<file path="config.mk">
export PLATFORM = ihp-sg13g2
export DESIGN_NAME = zero_extender
export DESIGN_NICKNAME = d
export VERILOG_FILES = /design/src/rtl/zero_extender.sv
export SDC_FILE = /design/constraint.sdc
export NUM_CORES = 1
export LEC_CHECK = 0
export BUFFER_PORTS_ARGS = -buffer_cell sg13g2_buf_2
export CAP_MARGIN = 10
export CORE_AREA = 30 30 93 96
export DETAILED_ROUTE_END_ITERATION = 10
export DIE_AREA = 0 0 123 126
export HOLD_SLACK_MARGIN = 0.1
export PLACE_DENSITY = 0.4
export SKIP_CTS_REPAIR_TIMING = 1
export SKIP_LAST_GASP = 1
export SLEW_MARGIN = 10
export SYNTH_ARGS = -nofsm -noshare
export SYNTH_HDL_FRONTEND = slang
export SYNTH_SLANG_ARGS = --single-unit
</file>
<file path="constraint.sdc">
create_clock -name Clk -period 1.4 [get_ports Clk]
set_clock_uncertainty 0.15 [all_clocks]
set_input_delay 0.07 -clock Clk [delete_from_list [all_inputs] [get_ports Clk]]
set_output_delay 0.07 -clock Clk [all_outputs]
set_load 0.01 [all_outputs]
</file>
<file path="src/rtl/zero_extender.sv">
// Registered zero extender: keeps In[MSB:0], clears the upper bits,
// and presents the result one cycle after each accepted input.
module zero_extender #(
    parameter int MSB   = 3,
    parameter int WIDTH = 16
) (
    input  logic             Clk,
    input  logic             Reset,
    input  logic [WIDTH-1:0] In,
    input  logic             InValid,
    output logic [WIDTH-1:0] Out,
    output logic             OutValid
);

    generate
        if (MSB < 0 || MSB >= WIDTH) begin : g_bad_msb
            $error("zero_extender: MSB must lie in 0..WIDTH-1");
        end
    endgenerate

    // Shifting all-ones right keeps MSB == WIDTH-1 a plain pass-through.
    localparam logic [WIDTH-1:0] MASK = {WIDTH{1'b1}} >> (WIDTH - 1 - MSB);

    logic [WIDTH-1:0] result;

    always_comb begin
        result = In & MASK;
    end

    always_ff @(posedge Clk) begin
        if (Reset) begin
            Out      <= '0;
            OutValid <= 1'b0;
        end else begin
            OutValid <= InValid;
            if (InValid) begin
                Out <= result;
            end
        end
    end

endmodule

</file>
## Yosys cells after proc, flatten, opt, wreduce, memory -nomap -nowiden

Cells that the tools add are included.
W data, S select, Z words.

- Register bits after elaboration: 5
- Input bits: 19
- Output and inout bits: 17
- Word-level logic and storage cells: 2

## Longest topological paths before layout

Gate-level depths: netlist (run 1).

- Depth in word-level cells: 0
- Mapped depth: 2
- Mapped depth without buffers: 2

## Worst setup path after synthesis (run 1)

OpenSTA, ideal clock, no wires.

- Path type: reg2reg
- Start point: register Out[0] (netlist name)
- End point: register Out[0]
- Arrival time: 0.307 ns
- Data required time: 1.128 ns
- Setup slack: 0.820 ns
- Stages on the path, launching flop included: 3
- Buffers on the path: 0
- Period minus slack after synthesis: 0.580 ns
- Cells stage by stage: dfrbpq_1 -> nand2b_1 -> a21oi_1

RTL lines:

| element | line | text |
|---|---|---|
| end signal, assigned | 37 | `Out <= result;` |
| end, declared | 11 | `output logic [WIDTH-1:0] Out,` |

==> reports/results.ini, run 1 <==
[job]
max_cap_viol_count=0

[timing]
max_freq_mhz=769
worstMarginPinSlew_ns=0.133
finalSetupTns_ns=0
hold_viol_final=0
fanout_violations=0
setup_viol=0
final.min_clock_period_ns=1.30
slew_headroom=0.947
post-route-period-util=0.928
rsz0062_at_grt=no
drv_slew=0

[route]
drt_wl_total_um=1400
firstDrtPassIters=2
viasPerCell=3.60
ant_nets=0
drcViolationCount=0
wl_per_cell_um=24.6
vias=205
drt_iter0_markers=6

[yosys]
ys_seq_area_frac=0.536
synth_cells=32
synth_top_area_share=0.536
syn_area_um2=457
synth_top_cell_by_area=dfrbpq_1
ys_types=8
ys.warnings.count=1
avgSynthCellArea_um2=14.3
synthTopCellsByArea=dfrbpq_1 54%, buf_1 19%, a21oi_1 7.9%, nand2b_1 7.9%, nand2_1 6.3%
synth_seq_cells=5

[layout]
fin_area_um2=717
area_growth_pct=56.7
fin_nets=77
drive_gt1_frac=0.246
multi_input_area_um2=111
fillers=303
regArea_um2=245
n_antenna_cell=0

[clock_network]
clock_path_buffers=2
clk_pin_slew_ns=0.04
cts_root_buf=buf_2
htree_levels=1
clk_latency_ns=0.14
cts_sinks=5
numCtsBuffers=3
cts_tree=built

[worst_setup_path]
cp.depth=6
cpMostUsedCell=dlygate4sd3_1
cpLargestDelayFamily=buffers and inverters
end_kind=flip-flop
cp.arrival_ns=1.18
r2r_setup_slack_ns=0.46
cp_num_buf_inv=4
critPathLaunchType=input pin
critical_path.slowest_cell=dlygate4sd3_1
crit_fanout=8
crit_start=InValid
path_cells=dlygate4sd3_1, buf_2, buf_1, nand2b_1, a21oi_1, dlygate4sd3_1
worst_r2r_path_depth=3
worst_path_largest_cell_delay_ns=0.37
crit_type=input pin to flip-flop
crit-reg2reg-launch=Out[0]
cp.required_ns=1.28

[global_routing]
metal4_usage=0
grt_max_degree=9
antenna_found_initial=0
busiest_layer=Metal3
globalRoutemetal2Util=0.0221
grt_pass1_wl_um=1760
grt_pass1_vias=230
gr-usage-all-layers=0.0129
grtUsagemetal3=0.0284
grt-ovfl-total=0

[placed_design]
place_area_um2=586
port_buffers=11
finalWeightedCongestion=0.502

[floorplanning]
taps=0
num_io_pins=36
die-height_um=126
die_area_um2=15500
start_util=0.114
rows=17
core_area_um2=4010
die_x_um=123

[status]
outcome=completed

[hold_path]
hold_start=Out[1]
hp-class=flip-flop to flip-flop
hold_depth=2

[power_and_ir_drop]
p_per_area_nw_per_um2=452
ir_drop_uv=2930
p_leak_nw=206

[state kept, by name (all words and copies together) (netlist names)]
name,count
Out,4
OutValid,1
[synthesized netlist by cell type (all sizes together)]
master and count:
tielo 1, buf 12, nor2b 1, nand2 4
nand2b 4, tiehi 1, a21oi 4, dfrbpq 5
[power breakdown]
part | switching (mW) | internal, mW
clock | 0.0351 | 0.0441
combinational | 0.0204 | 0.0214
sequential | 0.00181 | 0.201
[worst register-to-register path, delay by kind of cell, from the launching register on]
family                 cells  stage delay, ns
AND/OR/NAND/NOR            1            0.06
AO/OA/AOI/OAI              1            0.07
flip-flops                 1            0.19
buffers and inverters      1            0.37
[cell usage in the layout (no fill, tap or decap), drive strengths merged]
| cell type | count |
|---|---|
| inv | 1 |
| tielo | 12 |
| dfrbpq | 5 |
| nand2b | 4 |
| dlygate4sd3 | 6 |
| tiehi | 5 |
| a21oi | 4 |
| nor2b | 1 |
| nand2 | 4 |
| buf | 15 |
[cells by family after synthesis]
group,share of synthesized area
compound gates,0.0794
buf+inv,0.190
flops,0.536
other cells,0.0317
simple gates,0.163
[worst paths after layout]
kind             to
max          Out[0]
min          Out[1]
max reg2reg  Out[0]
min reg2reg  Out[1]
[metrics by stage]
step           cells  hold WS [ns]  power [mW]  setup WS, ns  utilization
2_1_floorplan     47       -0.0273       0.226         0.820            -
3_3_place_gp      47        0.0779       0.235         0.695        0.146
3_5_place_dp      47        0.0837       0.236         0.688        0.146
4_1_cts           51       -0.0741       0.318         0.745        0.154
5_1_grt           57         0.176       0.344        0.0762        0.179
6_report          57         0.153       0.324         0.100        0.179
[final cells by class]
cell class / count / area share
tie cells: 17 / 0.172
repair buffers: 18 / 0.286
multi-input cells: 13 / 0.154
clock buffers: 3 / 0.0380
flip-flops and latches: 5 / 0.342
clock inverters: 1 / 0.00759
[metal layers]
layer	wire, um	vias up
Metal5	0	-
Metal3	792	0
Metal1	-	123
Metal2	610	82
Metal4	0	0
Power figures use the tool's default switching activity.
==> run 2, diff against run 1 <==
--- a/config.mk
+++ b/config.mk
@@ -7,9 +7,9 @@
 export LEC_CHECK = 0
 export BUFFER_PORTS_ARGS = -buffer_cell sg13g2_buf_2
 export CAP_MARGIN = 10
-export CORE_AREA = 30 30 93 96
+export CORE_AREA = 18 18 81 84
 export DETAILED_ROUTE_END_ITERATION = 10
-export DIE_AREA = 0 0 123 126
+export DIE_AREA = 0 0 99 102
 export HOLD_SLACK_MARGIN = 0.1
 export PLACE_DENSITY = 0.4
 export SKIP_CTS_REPAIR_TIMING = 1
==> reports/results.ini, run 2 (same netlist as run 1, synthesis figures left out) <==
[status]
outcome=completed

[global_routing]
gr-usage-all-layers=0.0172  ; +0.00432
grt_pass1_wl_um=1600  ; -9.4%
grt_pass1_vias=202  ; -12%
grt-ovfl-total=0  ; unchanged
grt_max_degree=6  ; -3
antenna_found_initial=0  ; unchanged

[layout]
largest_reg_flops=4  ; unchanged
mostFrequentLayoutCells=14 x buf_2, 12 x tielo, 7 x dlygate4sd3_1
top_regs=Out: 4 flops, OutValid: 1 flops
fin_area_um2=733  ; +2.3%
n_antenna_cell=0  ; unchanged
fin_nets=78  ; +1.3%
drive_gt1_frac=0.241  ; -0.00423
fillers=305  ; +0.66%
top_register=Out
area_growth_pct=60.3
final_common_cell=buf_2

[timing]
rsz0062_at_grt=no
worstMarginPinSlew_ns=0.0864  ; -0.0464 ns
drv_slew=0  ; unchanged
slew_headroom=0.966  ; +0.0185
finalSetupTns_ns=0  ; unchanged
hold_viol_final=0  ; unchanged
fanout_violations=0  ; unchanged
setup_viol=0  ; unchanged
post-route-period-util=0.936  ; +0.00789
max_freq_mhz=763  ; -0.84%
final.min_clock_period_ns=1.31  ; +0.0110 ns

[placed_design]
place_area_um2=586  ; unchanged
finalWeightedCongestion=0.492  ; -2.0%
port_buffers=11  ; unchanged
hpwl_um=955

[floorplanning]
taps=0  ; unchanged
die_area_um2=10100  ; -35%
die-height_um=102  ; -19%
die_x_um=99  ; -20%
rows=17  ; unchanged
start_util=0.114  ; unchanged
core_area_um2=4010  ; unchanged
num_io_pins=36  ; unchanged

[power_and_ir_drop]
ir_drop_uv=1550  ; -47%
p_per_area_nw_per_um2=449  ; -0.75%
p_leak_nw=205  ; -0.57%

[route]
viasPerCell=3.60  ; +0.19%
vias=209  ; +2.0%
drt_wl_total_um=1230  ; -13%
drcViolationCount=0  ; unchanged
wl_per_cell_um=21.1  ; -14%
ant_nets=0  ; unchanged
firstDrtPassIters=2  ; unchanged
drt_iter0_markers=8  ; +2

[hold_path]
hp-class=flip-flop to flip-flop

[worst_setup_path]
cp.arrival_ns=1.19  ; about the same
cp.required_ns=1.28  ; about the same
end_kind=flip-flop
critPathLaunchType=input pin
crit_fanout=5  ; -3
crit_type=input pin to flip-flop

[clock_network]
clk_latency_ns=0.14  ; about the same
cts_root_buf=buf_2
clock_path_buffers=2  ; unchanged
cts_sinks=5  ; unchanged
htree_levels=1  ; unchanged
cts_tree=built
clk_pin_slew_ns=0.04  ; about the same
numCtsBuffers=3  ; unchanged

[job]
max_cap_viol_count=0  ; unchanged

## run 2: changes by cell type in the layout (fill, tap and decap cells not counted), sizes merged
| cell | previous run | this run |
|---|---|---|
| dlygate4sd3 | 6 | 7 |
## run 2: worst max-delay path, stage by stage
cell	delay, ns
dlygate4sd3_1	0.37
buf_2	0.10
buf_1	0.11
nand2b_1	0.10
a21oi_1	0.08
dlygate4sd3_1	0.37
## run 2: through the flow
| step | power [mW] | setup slack [ns] | hold WS [ns] | std cells | util |
|---|---|---|---|---|---|
| after CTS | 0.321 | 0.747 | -0.0758 | 51 | 0.154 |
| final | 0.329 | 0.0893 | 0.155 | 58 | 0.183 |
| after floorplan | 0.226 | 0.820 | -0.0273 | 47 | - |
| after global placement | 0.235 | 0.703 | 0.0784 | 47 | 0.146 |
| after global routing | 0.348 | 0.0371 | 0.176 | 58 | 0.183 |
| after detailed placement | 0.235 | 0.709 | 0.0784 | 47 | 0.146 |
## run 2: cell type report
cell class | count | area, um^2 | area share
Sequential cell | 5 | 245 | 0.334
Timing Repair Buffer | 19 | 221 | 0.302
Tie cell | 17 | 123 | 0.168
Multi-Input combinational cell | 13 | 111 | 0.151
Clock buffer | 3 | 27.2 | 0.0371
Clock inverter | 1 | 5.44 | 0.00743
## run 2: where the power goes
group	internal (mW)	switching (mW)
combinational	0.0230	0.0202
clock	0.0442	0.0386
sequential	0.201	0.00186
total	0.268	0.0607
## run 2: layer usage
metal | part of all wire | track usage | routed length, um | up-vias
Metal2 | 0.55 | 0.0390 | 676 | 83
Metal5 | 0 | 0 | 0 | -
Metal4 | 0 | 0 | 0 | 0
Metal1 | - | - | - | 126
Metal3 | 0.45 | 0.0305 | 549 | 0
## run 2: final timing paths
kind	end	slack (ns)	depth (start not counted)	from
worst min-delay path	Out[1]	0.15	2	Out[1]
worst max-delay path	Out[0]	0.09	6	InValid
worst min register to register	Out[1]	0.15	2	Out[1]
worst max register to register	Out[0]	0.44	3	Out[0]
==> run 3, diff against run 2 <==
--- a/config.mk
+++ b/config.mk
@@ -11,7 +11,6 @@
 export DETAILED_ROUTE_END_ITERATION = 10
 export DIE_AREA = 0 0 99 102
 export HOLD_SLACK_MARGIN = 0.1
-export PLACE_DENSITY = 0.4
 export SKIP_CTS_REPAIR_TIMING = 1
 export SKIP_LAST_GASP = 1
 export SLEW_MARGIN = 10
==> reports/results.ini, run 3 (same netlist as run 1, synthesis figures left out) <==
[status]
outcome=completed

[clock_network]
cts_root_buf=buf_2
cts_tree=built
clk_pin_slew_ns=0.04  ; about the same
htree_levels=1  ; unchanged
clk_latency_ns=0.14  ; about the same
clock_path_buffers=2  ; unchanged
numCtsBuffers=3  ; unchanged
cts_sinks=5  ; unchanged

[floorplanning]
start_util=0.114  ; unchanged
taps=0  ; unchanged
die_area_um2=10100  ; unchanged
core_area_um2=4010  ; unchanged
num_io_pins=36  ; unchanged
die_x_um=99  ; unchanged
die-height_um=102  ; unchanged
rows=17  ; unchanged

[global_routing]
gr-usage-all-layers=0.0146  ; -0.00261
grt_pass1_vias=197  ; -2.5%
grt_max_degree=9  ; +3
grtUsagemetal3=0.0212  ; -0.00929
metal4_usage=0  ; unchanged
busiest_layer=Metal2
grt-ovfl-total=0  ; unchanged
antenna_found_initial=0  ; unchanged
grt_pass1_wl_um=1400  ; -13%
globalRoutemetal2Util=0.0390  ; unchanged

[layout]
top_regs=Out: 4 flops, OutValid: 1 flops
drive_gt1_frac=0.246  ; +0.00423
mostFrequentLayoutCells=14 x buf_2, 12 x tielo, 6 x dlygate4sd3_1
fin_nets=77  ; -1.3%
largest_reg_flops=4  ; unchanged
final_common_cell=buf_2
n_antenna_cell=0  ; unchanged
fillers=300  ; -1.6%
area_growth_pct=56.7
top_register=Out
fin_cells=57  ; -1.7%

[worst_setup_path]
rr_endpoint=Out[0]
crit-reg2reg-launch=Out[0]
worst_path_largest_cell_delay_ns=0.37  ; about the same
crit_fanout=8  ; +3
cp.required_ns=1.28  ; about the same
critPathLaunchType=input pin
cpMostUsedCell=dlygate4sd3_1
r2r_setup_slack_ns=0.45  ; about the same
worst_r2r_path_depth=3  ; unchanged
path_cells=dlygate4sd3_1, buf_2, buf_1, nand2b_1, a21oi_1, dlygate4sd3_1
cpLargestDelayFamily=buffers and inverters
cp.arrival_ns=1.19  ; about the same
critical_path.slowest_cell=dlygate4sd3_1
cp_num_buf_inv=4  ; unchanged
end_kind=flip-flop
crit_type=input pin to flip-flop

[timing]
post-route-period-util=0.936  ; about the same
rsz0062_at_grt=no
slew_headroom=0.950  ; -0.0152
setup_viol=0  ; unchanged
final.min_clock_period_ns=1.31  ; +0.000333 ns
fanout_violations=0  ; unchanged
finalSetupTns_ns=0  ; unchanged
drv_slew=0  ; unchanged
max_freq_mhz=763  ; about the same
worstMarginPinSlew_ns=0.125  ; +0.0382 ns
hold_viol_final=0  ; unchanged

[job]
max_cap_viol_count=0  ; unchanged

[route]
drt_wl_total_um=1160  ; -5.3%
firstDrtPassIters=2  ; unchanged
drt_iter0_markers=27  ; +19
vias=212  ; +1.4%
ant_nets=0  ; unchanged
wl_per_cell_um=20.4  ; -3.6%
viasPerCell=3.72  ; +3.2%
drcViolationCount=0  ; unchanged

[placed_design]
dp_cells=47  ; unchanged
port_buffers=11  ; unchanged
finalWeightedCongestion=0.507  ; +3.2%

[hold_path]
hp-class=flip-flop to flip-flop
hold_depth=2  ; unchanged
hold_start=Out[2]
holdPathEnd=Out[2]

[power_and_ir_drop]
p_leak_nw=207  ; +0.77%
p_per_area_nw_per_um2=452  ; +0.59%
ir_drop_uv=1340  ; -14%

==> run 3: stage by stage <==
step / util / setup WS (ns) / hold slack (ns) / total power, mW / cell area (um^2)
global placement: 0.146 / 0.704 / 0.0706 / 0.234 / 586
finish: 0.179 / 0.0890 / 0.158 / 0.324 / 717
CTS: 0.154 / 0.755 / -0.0769 / 0.315 / 619
global route: 0.179 / 0.00971 / 0.178 / 0.339 / 717
floorplan: - / 0.820 / -0.0273 / 0.226 / 566
detailed placement: 0.146 / 0.692 / 0.0750 / 0.235 / 586
==> run 3: final cells by class <==
| class | instances | area (um^2) | area share |
|---|---|---|---|
| Sequential cell | 5 | 245 | 0.342 |
| Clock buffer | 3 | 27.2 | 0.0380 |
| Timing Repair Buffer | 18 | 205 | 0.286 |
| Multi-Input combinational cell | 13 | 111 | 0.154 |
| Tie cell | 17 | 123 | 0.172 |
| Clock inverter | 1 | 5.44 | 0.00759 |
==> run 3: how the worst max path moves through the flow <==
stage | slack [ns] | cells after the start | endpoint | start
final | 0.09 | 6 | Out[0] | InValid
after global routing | 0.01 | 6 | Out[0] | InValid
after CTS | 0.75 | 1 | Out[3] | Out[3]
after detailed placement | 0.69 | 4 | Out[3] | InValid
after global placement | 0.70 | 4 | Out[0] | InValid
after floorplan | 0.82 | 2 | Out[0] | Out[0]
==> run 3: per-layer routing <==
metal	vias to the layer above	routed length, um
Metal2	87	704
Metal4	0	3
Metal5	-	0
Metal3	2	451
Metal1	123	-
==> run 3: tightest hold or removal path: stages, from the launching register on <==
cell	delay (ns)
dfrbpq_1	0.18
nand2b_1	0.04
a21oi_1	0.05
==> run 3: power by group <==
group          internal, mW  switching (mW)
clock                0.0441          0.0348
combinational        0.0214          0.0199
sequential            0.201         0.00197
total                 0.267          0.0568
